File: config.mk
export PLATFORM = ihp-sg13g2
export DESIGN_NAME = ram_word_arbiter
export DESIGN_NICKNAME = d
export VERILOG_FILES = /design/src/rtl/ram_word_arbiter.sv
export SDC_FILE = /design/constraint.sdc
export NUM_CORES = 1
export LEC_CHECK = 0
export BUFFER_PORTS_ARGS = -buffer_cell sg13g2_buf_2
export CORE_AREA = 24 24 138 141
export CTS_CLUSTER_SIZE = 4
export DETAILED_ROUTE_END_ITERATION = 8
export DIE_AREA = 0 0 162 165
export PLACE_DENSITY = 0.78
export SYNTH_ARGS = -nofsm -noshare
export SYNTH_HDL_FRONTEND = slang
export SYNTH_SLANG_ARGS = --single-unit
export TNS_END_PERCENT = 100
File: constraint.sdc
create_clock -name clock -period 2.4 [get_ports clock]
set_clock_uncertainty 0.05 [all_clocks]
set_input_delay 0.48 -clock clock [delete_from_list [all_inputs] [get_ports clock]]
set_output_delay 0.48 -clock clock [all_outputs]
set_load 0.02 [all_outputs]
File: src/rtl/ram_word_arbiter.sv
// Two-port round-robin arbiter that turns 32-bit word reads/writes into four
// little-endian byte accesses on a single byte-wide ram.
//
// state   | meaning
// IDLE    | no transaction; arbitrate between req0/req1
// WR0-WR3 | drive write byte k of the latched word
// RD0-RD3 | present read address byte k; capture byte k-1 from the ram
// RDTAIL  | capture the last read byte
// DONE    | one-cycle ack to the granted port
module ram_word_arbiter #(
  parameter int logHeight = 3
) (
  input  logic                 clock,
  input  logic                 reset,
  input  logic                 req0,
  input  logic                 we0,
  input  logic [logHeight-1:0] addr0,
  input  logic [31:0]          wdata0,
  output logic                 ack0,
  input  logic                 req1,
  input  logic                 we1,
  input  logic [logHeight-1:0] addr1,
  input  logic [31:0]          wdata1,
  output logic                 ack1,
  output logic [31:0]          rdata,
  output logic                 busy,
  output logic                 grant,
  output logic [7:0]           ram_bytein,
  output logic [logHeight+1:0] ram_adr,
  output logic                 ram_rwn,
  input  logic [7:0]           ram_byteout
);

  typedef enum logic [3:0] {
    S_IDLE, S_WR0, S_WR1, S_WR2, S_WR3,
    S_RD0, S_RD1, S_RD2, S_RD3, S_RDTAIL, S_DONE
  } state_t;

  state_t               state_q, state_d;
  logic                 grant_q, grant_d;
  logic                 last_grant_q, last_grant_d;
  logic                 we_q, we_d;
  logic [logHeight-1:0] addr_q, addr_d;
  logic [31:0]          wdata_q, wdata_d;
  logic [31:0]          rdata_q, rdata_d;
  logic                 win;

  always_ff @(posedge clock or posedge reset) begin
    if (reset) begin
      state_q      <= S_IDLE;
      grant_q      <= 1'b0;
      last_grant_q <= 1'b1;
      we_q         <= 1'b0;
      addr_q       <= '0;
      wdata_q      <= '0;
      rdata_q      <= '0;
    end else begin
      state_q      <= state_d;
      grant_q      <= grant_d;
      last_grant_q <= last_grant_d;
      we_q         <= we_d;
      addr_q       <= addr_d;
      wdata_q      <= wdata_d;
      rdata_q      <= rdata_d;
    end
  end

  always_comb begin
    state_d      = state_q;
    grant_d      = grant_q;
    last_grant_d = last_grant_q;
    we_d         = we_q;
    addr_d       = addr_q;
    wdata_d      = wdata_q;
    rdata_d      = rdata_q;
    win          = 1'b0;
    ram_rwn      = 1'b1;
    ram_adr      = '0;
    ram_bytein   = '0;
    ack0         = 1'b0;
    ack1         = 1'b0;
    unique case (state_q)
      S_IDLE: begin
        if (req0 || req1) begin
          // Under contention the port that was not served last wins.
          win          = (req0 && req1) ? ~last_grant_q : req1;
          grant_d      = win;
          last_grant_d = win;
          we_d         = win ? we1 : we0;
          addr_d       = win ? addr1 : addr0;
          wdata_d      = win ? wdata1 : wdata0;
          state_d      = we_d ? S_WR0 : S_RD0;
        end
      end
      S_WR0: begin
        ram_rwn    = 1'b0;
        ram_adr    = {addr_q, 2'd0};
        ram_bytein = wdata_q[7:0];
        state_d    = S_WR1;
      end
      S_WR1: begin
        ram_rwn    = 1'b0;
        ram_adr    = {addr_q, 2'd1};
        ram_bytein = wdata_q[15:8];
        state_d    = S_WR2;
      end
      S_WR2: begin
        ram_rwn    = 1'b0;
        ram_adr    = {addr_q, 2'd2};
        ram_bytein = wdata_q[23:16];
        state_d    = S_WR3;
      end
      S_WR3: begin
        ram_rwn    = 1'b0;
        ram_adr    = {addr_q, 2'd3};
        ram_bytein = wdata_q[31:24];
        state_d    = S_DONE;
      end
      S_RD0: begin
        ram_adr = {addr_q, 2'd0};
        state_d = S_RD1;
      end
      // Ram output lags the address by one edge, so each RD state captures the previous byte.
      S_RD1: begin
        ram_adr       = {addr_q, 2'd1};
        rdata_d[7:0]  = ram_byteout;
        state_d       = S_RD2;
      end
      S_RD2: begin
        ram_adr        = {addr_q, 2'd2};
        rdata_d[15:8]  = ram_byteout;
        state_d        = S_RD3;
      end
      S_RD3: begin
        ram_adr         = {addr_q, 2'd3};
        rdata_d[23:16]  = ram_byteout;
        state_d         = S_RDTAIL;
      end
      S_RDTAIL: begin
        rdata_d[31:24] = ram_byteout;
        state_d        = S_DONE;
      end
      S_DONE: begin
        ack0    = ~grant_q;
        ack1    = grant_q;
        state_d = S_IDLE;
      end
      default: state_d = S_IDLE;
    endcase
  end

  assign rdata = rdata_q;
  assign busy  = (state_q != S_IDLE);
  assign grant = grant_q;

endmodule

==> flow_summary.ini, run 1 <==
[grt]
groute.usage.overall_pct = 7.98
grt_remaining_overflow = 0
antenna_found_initial = 0
first_global_vias = 3281
grt_first_pass_wirelength_um = 23100
pin_count_of_the_biggest_net_entering_global_routing = 17

[drt]
detail_route.wl_per_cell_um = 30.6
route.detailed.drc = 0
detail_route.vias_per_cell = 5.93
num_vias = 2941
detailedRoute.firstPassIterationCount = 4
routed_wire_length_um = 15200
final_antenna_net_count = 0
first_iter_violations = 166

[clocking]
cts_sinks = 73
clock_tree_root_buffer_cell = buf_4
cts_tree = done
cts.htree.levels = 4
post_cts_resized = 0
postCtsHoldBufs = 0
insertion_delay_ns = 0.33
clock_path_buffers = 2
postCtsSetupRepairBufs = 0
cts_buffers = 17
clkTransAtPathRegs_ns = 0.03

[critical_path]
worstSetupEndpoint = ram_bytein[2]
worst-r2r-setup-slack_ns = 0.76
crit_arrival_ns = 1.52
rr_worst_depth = 8
timing.critical_path.required_ns = 1.87
regToRegEndpoint = addr_q[0]
start_kind = flop
worstSetupEndpointType = primary output
rr_startpoint = state_q[1]
worst-path-max-fanout = 8
critPathKind = flop to primary output
critPathLaunch = state_q[0]

[placement]
place.detailed.hpwl_um = 12400
numPortBuffers = 133
gp_congestion = 0.596

[synthesis]
yosysWarningCount = 1
mappedNetlistNets = 407
synthCells = 323
avgSynthCellArea_sq_um = 19.8
synth.distinct_cells = 28
synth_seq_cells = 73
yosysSeqAreaShare_pct = 55.8
synthesis.area_sq_mm = 0.00641

[cells_and_area]
numnets_final = 575
n_fill_cell = 673
finalCoreUtilization_pct = 61.2
area_growth_syn_to_layout_pct = 23.3
drive_above_1_share_pct = 31.7
num_antenna_cells = 0

[hold_path]
hold_path.class = flop to flop

[power_and_ir_drop]
total_leakage_power_nw = 363
vdd_ir_drop_max_mv = 9.18
cellPowerDensity_mw_per_mm2 = 667

[floorplan]
die_height_um = 165
fp.dieArea_sq_mm = 0.0267
dieWidth_um = 162
floorplan.initialDensity_pct = 49.7
design.portCount = 134
design.core.area_sq_mm = 0.0129
rows = 30
inserted_tap_cell_count = 0

[timing]
setup-violations-final = 0
period_share_pct = 85.3
fanout_violations = 1
timing_hold_violations_final = 0
tightestPinTransition_ns = 0.394
post-route-min-period_ns = 2.05
fin_worst_hold_slack_ns = 0.237
grt_setup_unrepaired = no
slew_margin_rel_pct = 84.3
achievable-frequency_mhz = 489
fin_tns_setup_ns = 0
slew_viol_final = 0

[run_status]
failed_checks = max-fanout violations
outcome = complete, but fails checks

[flow_run]
timing.max_cap.violations = 0
-- metal layers --
layer   up-vias  routed length, um  track usage, %
Metal1     1528                  -               -
Metal2     1367               7380            18.8
Metal3       44               7550            13.7
Metal4        2                233               0
Metal5        -                 38               0
-- layout make-up --
type	count	area (sq um)	share of cell area (%)
timing repair buffer	170	1480	18.7
clock inverter	7	38.1	0.482
clock buffer	17	392	4.96
sequential	73	3580	45.3
multi-input combinational	223	2380	30.2
inverter	6	32.7	0.413
-- worst min path at each step --
stage / startpoint / end / slack, ns / cells after the start
after CTS: state_q[1] / state_q[3] / 0.23 / 1
after floorplan: last_grant_q / last_grant_q / 0.23 / 2
final: state_q[1] / state_q[3] / 0.24 / 1
after global placement: state_q[1] / state_q[3] / 0.21 / 1
after detailed placement: state_q[1] / state_q[3] / 0.23 / 1
after global routing: wdata1[4] / wdata_q[4] / 0.23 / 3
-- cell families (layout without fill, tap and decap cells) --
family,count (synthesis),count (layout),share of synthesized area (%)
AOI/OAI and AO/OA,65,65,10.7
xor gates and xnor gates,3,3,0.680
muxes,40,40,11.3
and+or+nand+nor,115,115,14.5
DFF,73,73,55.8
buffers and inverters,27,200,7.02
-- stage by stage --
stage          setup WS (ns)  cell area [sq um]  cells  power, mW
4_1_cts                0.360               7900    496       5.30
3_3_place_gp           0.749               7470    472       4.40
5_1_grt                0.233               7900    496       5.57
2_1_floorplan          0.391               6410    323       3.89
3_5_place_dp           0.721               7470    472       4.45
6_report               0.353               7900    496       5.27
-- synth_stat cells --
| cell type | instances | area (sq um) |
|---|---|---|
| nand2_1 | 82 | 595 |
| dfrbpq_1 | 73 | 3580 |
| a22oi_1 | 45 | 488 |
| mux2_1 | 40 | 726 |
| o21ai_1 | 14 | 127 |
| buf_8 | 8 | 189 |
| inv_1 | 6 | 32.7 |
| nor2_1 | 6 | 43.5 |
| nor2b_1 | 6 | 54.4 |
| buf_1 | 5 | 36.3 |
| nor3_1 | 4 | 36.3 |
| a21oi_1 | 3 | 27.2 |
| and2_1 | 3 | 27.2 |
| and3_1 | 3 | 38.1 |
| buf_16 | 3 | 136 |
| buf_2 | 3 | 27.2 |
| nand2b_1 | 3 | 27.2 |
| xnor2_1 | 3 | 43.5 |
| a21o_1 | 2 | 25.4 |
| buf_4 | 2 | 29.0 |
| or3_1 | 2 | 25.4 |
| a221oi_1 | 1 | 14.5 |
| nand2_2 | 1 | 10.9 |
| nor2_2 | 1 | 10.9 |
| nor2b_2 | 1 | 12.7 |
| nor3_2 | 1 | 16.3 |
| nor4_2 | 1 | 21.8 |
| or2_1 | 1 | 9.07 |
-- state kept, by name (all words and copies together) (netlist names) --
signal	count
wdata_q	32
last_grant_q	1
addr_q	3
rdata	32
grant	1
state_q	4
-- critical path: stages (launching register included) --
cell and delay, ns:
dfrbpq_1 0.18, buf_1 0.18, nor2b_1 0.20, buf_1 0.21, a22oi_1 0.14, o21ai_1 0.14, buf_2 0.14
-- power breakdown --
part	total [mW]	switching, mW	internal, mW
Clock	0.838	0.327	0.511
Combinational	1.75	0.967	0.786
Sequential	2.68	0.218	2.46
Total	5.27	1.51	3.76
-- cells in the final DEF (no fill, tap or decap), drive strengths merged --
cell	netlist	routed
mux2	40	40
o21ai	14	14
xnor2	3	3
nor2b	7	7
a22oi	45	45
a21oi	3	3
nor3	5	5
and3	3	3
and2	3	3
nand2b	3	3
inv	6	13
dfrbpq	73	73
a21o	2	2
nor4	1	1
a221oi	1	1
nor2	7	7
or3	2	2
or2	1	1
buf	21	187
nand2	83	83
Note: power is estimated with default switching activity, not from simulation.
==> run 2, diff against run 1 <==
--- a/config.mk
+++ b/config.mk
@@ -5,12 +5,13 @@
 export SDC_FILE = /design/constraint.sdc
 export NUM_CORES = 1
 export LEC_CHECK = 0
-export BUFFER_PORTS_ARGS = -buffer_cell sg13g2_buf_2
+export BUFFER_PORTS_ARGS = -buffer_cell sg13g2_buf_1
 export CORE_AREA = 24 24 138 141
 export CTS_CLUSTER_SIZE = 4
 export DETAILED_ROUTE_END_ITERATION = 8
 export DIE_AREA = 0 0 162 165
 export PLACE_DENSITY = 0.78
+export SETUP_SLACK_MARGIN = 0.4
 export SYNTH_ARGS = -nofsm -noshare
 export SYNTH_HDL_FRONTEND = slang
 export SYNTH_SLANG_ARGS = --single-unit
==> constraint.sdc (replaced) <==
create_clock -name clock -period 2.4 [get_ports clock]
set_clock_uncertainty 0.05 [all_clocks]
set_input_delay 0.24 -clock clock [delete_from_list [all_inputs] [get_ports clock]]
set_output_delay 0.24 -clock clock [all_outputs]
set_load 0.02 [all_outputs]
==> run 2 against run 1 <==
The run still ends with max-fanout violations unresolved. Core utilization fell by 1.2 points. Critical path depth rose by 1. Global-route usage fell by 0.15 points. First-iteration DRC count rose by 6.0%. Wire length rose by 0.88%. Fmax rose by 9.7%. Clock power barely moved. Final cell count rose by 1.0%. Critical endpoint is now ram_bytein[3]. Largest power group unchanged.
==> flow_summary.ini, run 2 (same netlist as run 1, synthesis figures left out) <==
[run_status]
outcome = complete, but fails checks
failed_checks = max-fanout violations

[clocking]
cts_buffers = 17
clkTransAtPathRegs_ns = 0.03
insertion_delay_ns = 0.33
cts_sinks = 73
clock_path_buffers = 2
cts.htree.levels = 4
cts_tree = done
clock_tree_root_buffer_cell = buf_4
postCtsSetupRepairBufs = 0

[grt]
grt_first_pass_wirelength_um = 22900
grt_remaining_overflow = 0
grt.metal2_usage_pct = 18.6
first_global_vias = 3265
use_metal3_pct = 13.4
antenna_found_initial = 0
grt-busiest-layer = Metal2
use_metal4_pct = 0
pin_count_of_the_biggest_net_entering_global_routing = 17
groute.usage.overall_pct = 7.83

[flow_run]
timing.max_cap.violations = 0

[timing]
post-route-min-period_ns = 1.87
slew_margin_rel_pct = 79.6
tightestPinTransition_ns = 0.513
grt_setup_unrepaired = no
fin_tns_setup_ns = 0
setup-violations-final = 0
slew_viol_final = 0
timing_hold_violations_final = 0
achievable-frequency_mhz = 536
fanout_violations = 1
period_share_pct = 77.7

[drt]
final_antenna_net_count = 0
routed_wire_length_um = 15300
metal4_wirelength_um = 281
detailedRoute.firstPassIterationCount = 4
detail_route.wl_per_cell_um = 30.6
num_vias = 3018
route.detailed.drc = 0
wl_metal2_um = 7400
wl_metal3_um = 7650
detail_route.vias_per_cell = 6.02
first_iter_violations = 176

[power_and_ir_drop]
total_leakage_power_nw = 372
vdd_ir_drop_max_mv = 7.01
cellPowerDensity_mw_per_mm2 = 671

[critical_path]
start_kind = flop
critical_path_depth = 7
worst-path-max-fanout = 8
critPathBufInv = 4
worstSetupEndpointType = primary output
crit_arrival_ns = 1.58
critical-path-top-cell-by-count = buf_2
critPathKind = flop to primary output
critical_path.cell_chain = buf_2 > buf_2 > nor2b_1 > buf_2 > a22oi_1 > o21ai_1 > buf_1
rr_worst_depth = 7
worst_path_max_delay_cell = dfrbpq_1
worst_path_largest_cell_delay_ns = 0.23
timing.critical_path.required_ns = 2.11
critical-path-top-delay-family = buffers and inverters

[floorplan]
fp.dieArea_sq_mm = 0.0267
dieWidth_um = 162
rows = 30
inserted_tap_cell_count = 0
design.portCount = 134
design.core.area_sq_mm = 0.0129
floorplan.initialDensity_pct = 49.7
die_height_um = 165

[hold_path]
hold_path.class = input port to flop
timing.hold.worst_path_depth = 3

[cells_and_area]
final_area_sq_mm = 0.00774
layout_commonest_cell = buf_1
finalCoreUtilization_pct = 60.0
drive_above_1_share_pct = 5.19
num_antenna_cells = 0
numnets_final = 580
area_growth_syn_to_layout_pct = 20.8
most-common-layout-cells = buf_1, nand2_1, dfrbpq_1

[placement]
numPortBuffers = 133
gp_congestion = 0.597
place.detailed.hpwl_um = 12600
postPlaceCellArea_sq_mm = 0.00723
[run 2: path summary, 6_finish.rpt]
path                         startpoint            end  slack (ns)
setup / recovery             state_q[0]  ram_bytein[3]        0.53
hold / removal               wdata1[30]    wdata_q[30]        0.01
setup reg to reg             state_q[2]    wdata_q[16]        0.85
hold reg to reg            last_grant_q   last_grant_q        0.26
max in group asynchronous         reset    wdata_q[26]        1.45
min in group asynchronous         reset      rdata[14]        0.19
[run 2: repair_timing]
| item | CTS | global route |
|---|---|---|
| hold endpoints to repair | 1 | 4 |
| hold buffers | 1 | 4 |
| resized for setup | 0 | 3 |
| setup endpoints to repair | 0 | 8 |
[run 2: power by group]
part	total, mW	switching, mW	internal, mW
Clock	0.836	0.325	0.510
Sequential	2.70	0.236	2.46
Combinational	1.66	0.962	0.697
[run 2: routing by layer]
layer / share of wire [%] / vias to the layer above
Metal1: - / 1536
Metal2: 48 / 1429
Metal3: 50 / 53
Metal4: 1.8 / 0
Metal5: 0 / -
[run 2: stage by stage]
| step | hold slack, ns | setup slack [ns] | cells | power [mW] |
|---|---|---|---|---|
| final | 0.0133 | 0.535 | 501 | 5.19 |
| after global routing | 0.000541 | 0.456 | 501 | 5.47 |
| after CTS | 0.00208 | 0.406 | 497 | 5.20 |
| after detailed placement | 0.251 | 0.765 | 472 | 4.36 |
| after global placement | 0.237 | 0.893 | 472 | 4.30 |
| after floorplan | 0.228 | 0.631 | 323 | 3.89 |
[run 2: worst register-to-register path: cells and delay by family, from the launching register on]
kind | cells | stage delay [ns]
simple gates | 3 | 0.55
buf+inv | 3 | 0.50
flops | 1 | 0.24
compound gates | 1 | 0.10
[run 2: final cells by class]
| cell class | count | area (sq um) |
|---|---|---|
| timing repair buffer | 175 | 1320 |
| fill | 654 | 5160 |
| sequential | 73 | 3580 |
| inverter | 6 | 32.7 |
| clock buffer | 17 | 392 |
| multi-input combinational | 223 | 2380 |
| clock inverter | 7 | 38.1 |
==> run 3, diff against run 2 <==
==> constraint.sdc (replaced) <==
create_clock -name clock -period 1.8 [get_ports clock]
set_clock_uncertainty 0.05 [all_clocks]
set_input_delay 0.18 -clock clock [delete_from_list [all_inputs] [get_ports clock]]
set_output_delay 0.18 -clock clock [all_outputs]
set_load 0.02 [all_outputs]
==> run 3 against run 2 <==
The flow still finishes with violations (max-fanout violations). Clock-buffer cell count unchanged. First-iteration DRC count up 32%. Register-to-register slack worse by 0.44 ns. Via count grew 18%. Final cell count grew 18%. Worst setup slack got worse by 0.15 ns. Total power up 43%. Critical path depth shrank 1. Sequential power up 33%. Sequential share of layout area down 7.3 points. Largest power group unchanged. Highest routed layer unchanged.
==> flow_summary.ini, run 3 (same netlist as run 1, synthesis figures left out) <==
[critical_path]
critical-path-top-delay-family = buffers and inverters
worst_path_largest_cell_delay_ns = 0.20
crit_arrival_ns = 1.18
worstSetupEndpointType = primary output
critical_path.cell_chain = buf_8 > nor2b_2 > buf_8 > a22oi_1 > o21ai_1 > buf_2
start_kind = flop
critical_path_depth = 6
worst-path-max-fanout = 8
timing.critical_path.required_ns = 1.57
critPathBufInv = 3
worst_path_max_delay_cell = dfrbpq_2
critical-path-top-cell-by-count = buf_8
critPathKind = flop to primary output
rr_worst_depth = 7

[clocking]
clock_path_buffers = 2
insertion_delay_ns = 0.33
cts_tree = done
cts.htree.levels = 4
clkTransAtPathRegs_ns = 0.04
cts_buffers = 17
cts_sinks = 73
clock_tree_root_buffer_cell = buf_4

[grt]
grt_first_pass_wirelength_um = 26700
grt_remaining_overflow = 0
pin_count_of_the_biggest_net_entering_global_routing = 17
antenna_found_initial = 0
first_global_vias = 3524
groute.usage.overall_pct = 9.29

[cells_and_area]
area_growth_syn_to_layout_pct = 43.9
final_area_sq_mm = 0.00922
drive_above_1_share_pct = 13.6
numnets_final = 669
layout_commonest_cell = buf_1
most-common-layout-cells = buf_1, nand2_1, dfrbpq_1, dlygate4sd3_1, a22oi_1
num_antenna_cells = 0
instances_no_fill = 590

[timing]
slew_margin_rel_pct = 83.3
slew_viol_final = 0
layout_setup_ws_ns = 0.388
period_share_pct = 78.5
timing_hold_violations_final = 0
setup-violations-final = 0
achievable-frequency_mhz = 708
tightestPinTransition_ns = 0.418
post-route-min-period_ns = 1.41
fanout_violations = 1
fin_tns_setup_ns = 0
grt_setup_unrepaired = yes
fin_worst_hold_slack_ns = 0.0248

[run_status]
failed_checks = max-fanout violations
outcome = complete, but fails checks

[floorplan]
inserted_tap_cell_count = 0
fp.dieArea_sq_mm = 0.0267
design.portCount = 134
design.core.area_sq_mm = 0.0129
rows = 30
dieWidth_um = 162
floorplan.initialDensity_pct = 49.7
die_height_um = 165

[drt]
final_antenna_net_count = 0
first_iter_violations = 232
route.detailed.drc = 0
num_vias = 3551
routed_wire_length_um = 18400
detail_route.wl_per_cell_um = 31.2
detailedRoute.firstPassIterationCount = 4
detail_route.vias_per_cell = 6.02

[placement]
numPortBuffers = 133
postPlaceCellArea_sq_mm = 0.00724
gp_congestion = 0.590
place.detailed.instances = 472
place.detailed.hpwl_um = 12000
placement.setup.worst_slack_ns = 0.410

[hold_path]
timing.hold.worst_path_depth = 3
hold_path.class = input port to flop

[power_and_ir_drop]
total_leakage_power_nw = 318
vdd_ir_drop_max_mv = 22.3
cellPowerDensity_mw_per_mm2 = 803

[flow_run]
timing.max_cap.violations = 0
-- run 3: stage by stage --
stage	power [mW]	utilization, %
2_1_floorplan	5.18	-
3_3_place_gp	5.73	56.1
3_5_place_dp	5.78	56.1
4_1_cts	7.18	69.6
5_1_grt	7.78	71.5
6_report	7.41	71.5
-- run 3: where the power goes --
part	total (mW)	internal [mW]	switching, mW
clock network	1.12	0.681	0.442
logic	2.69	1.28	1.41
registers	3.59	3.29	0.299
total	7.41	5.25	2.15
-- run 3: path summary, 6_finish.rpt --
check                                end  slack (ns)  startpoint
max                        ram_bytein[3]        0.39  state_q[2]
min                          wdata_q[28]        0.02  wdata1[28]
max reg2reg                  wdata_q[13]        0.41  state_q[2]
min in group asynchronous      addr_q[0]        0.07       reset
min reg2reg                    rdata[16]        0.26   rdata[16]
max in group asynchronous    wdata_q[15]        1.11       reset
-- run 3: final cells by class --
type	instances	area (sq um)
timing repair buffer	264	2730
fill	539	3680
clock buffer	17	392
sequential	73	3580
clock inverter	7	38.1
inverter	6	36.3
multi-input combinational	223	2430
-- run 3: metal layers --
| layer | routed length (um) | share of wire (%) | GRT usage [%] | vias up |
|---|---|---|---|---|
| Metal1 | - | - | - | 1722 |
| Metal2 | 9270 | 50 | 23.6 | 1669 |
| Metal3 | 8040 | 44 | 14.3 | 160 |
| Metal4 | 1100 | 6.0 | 0.416 | 0 |
| Metal5 | 0 | 0 | 0 | - |
-- run 3: repair_timing --
item	4_1_cts	5_1_grt
setup endpoints to repair	16	50
setup buffers	10	15
pin swaps	7	13
gates resized for setup	31	32
endpoints found under the hold margin	35	0
hold buffers	69	0
-- run 3: worst register-to-register path: stages, from the launching register on --
cell and delay (ns):
dfrbpq_2 0.20, buf_1 0.13, nor4_2 0.23, and3_2 0.27
buf_1 0.10, buf_1 0.13, a22oi_1 0.11, nand2_1 0.05
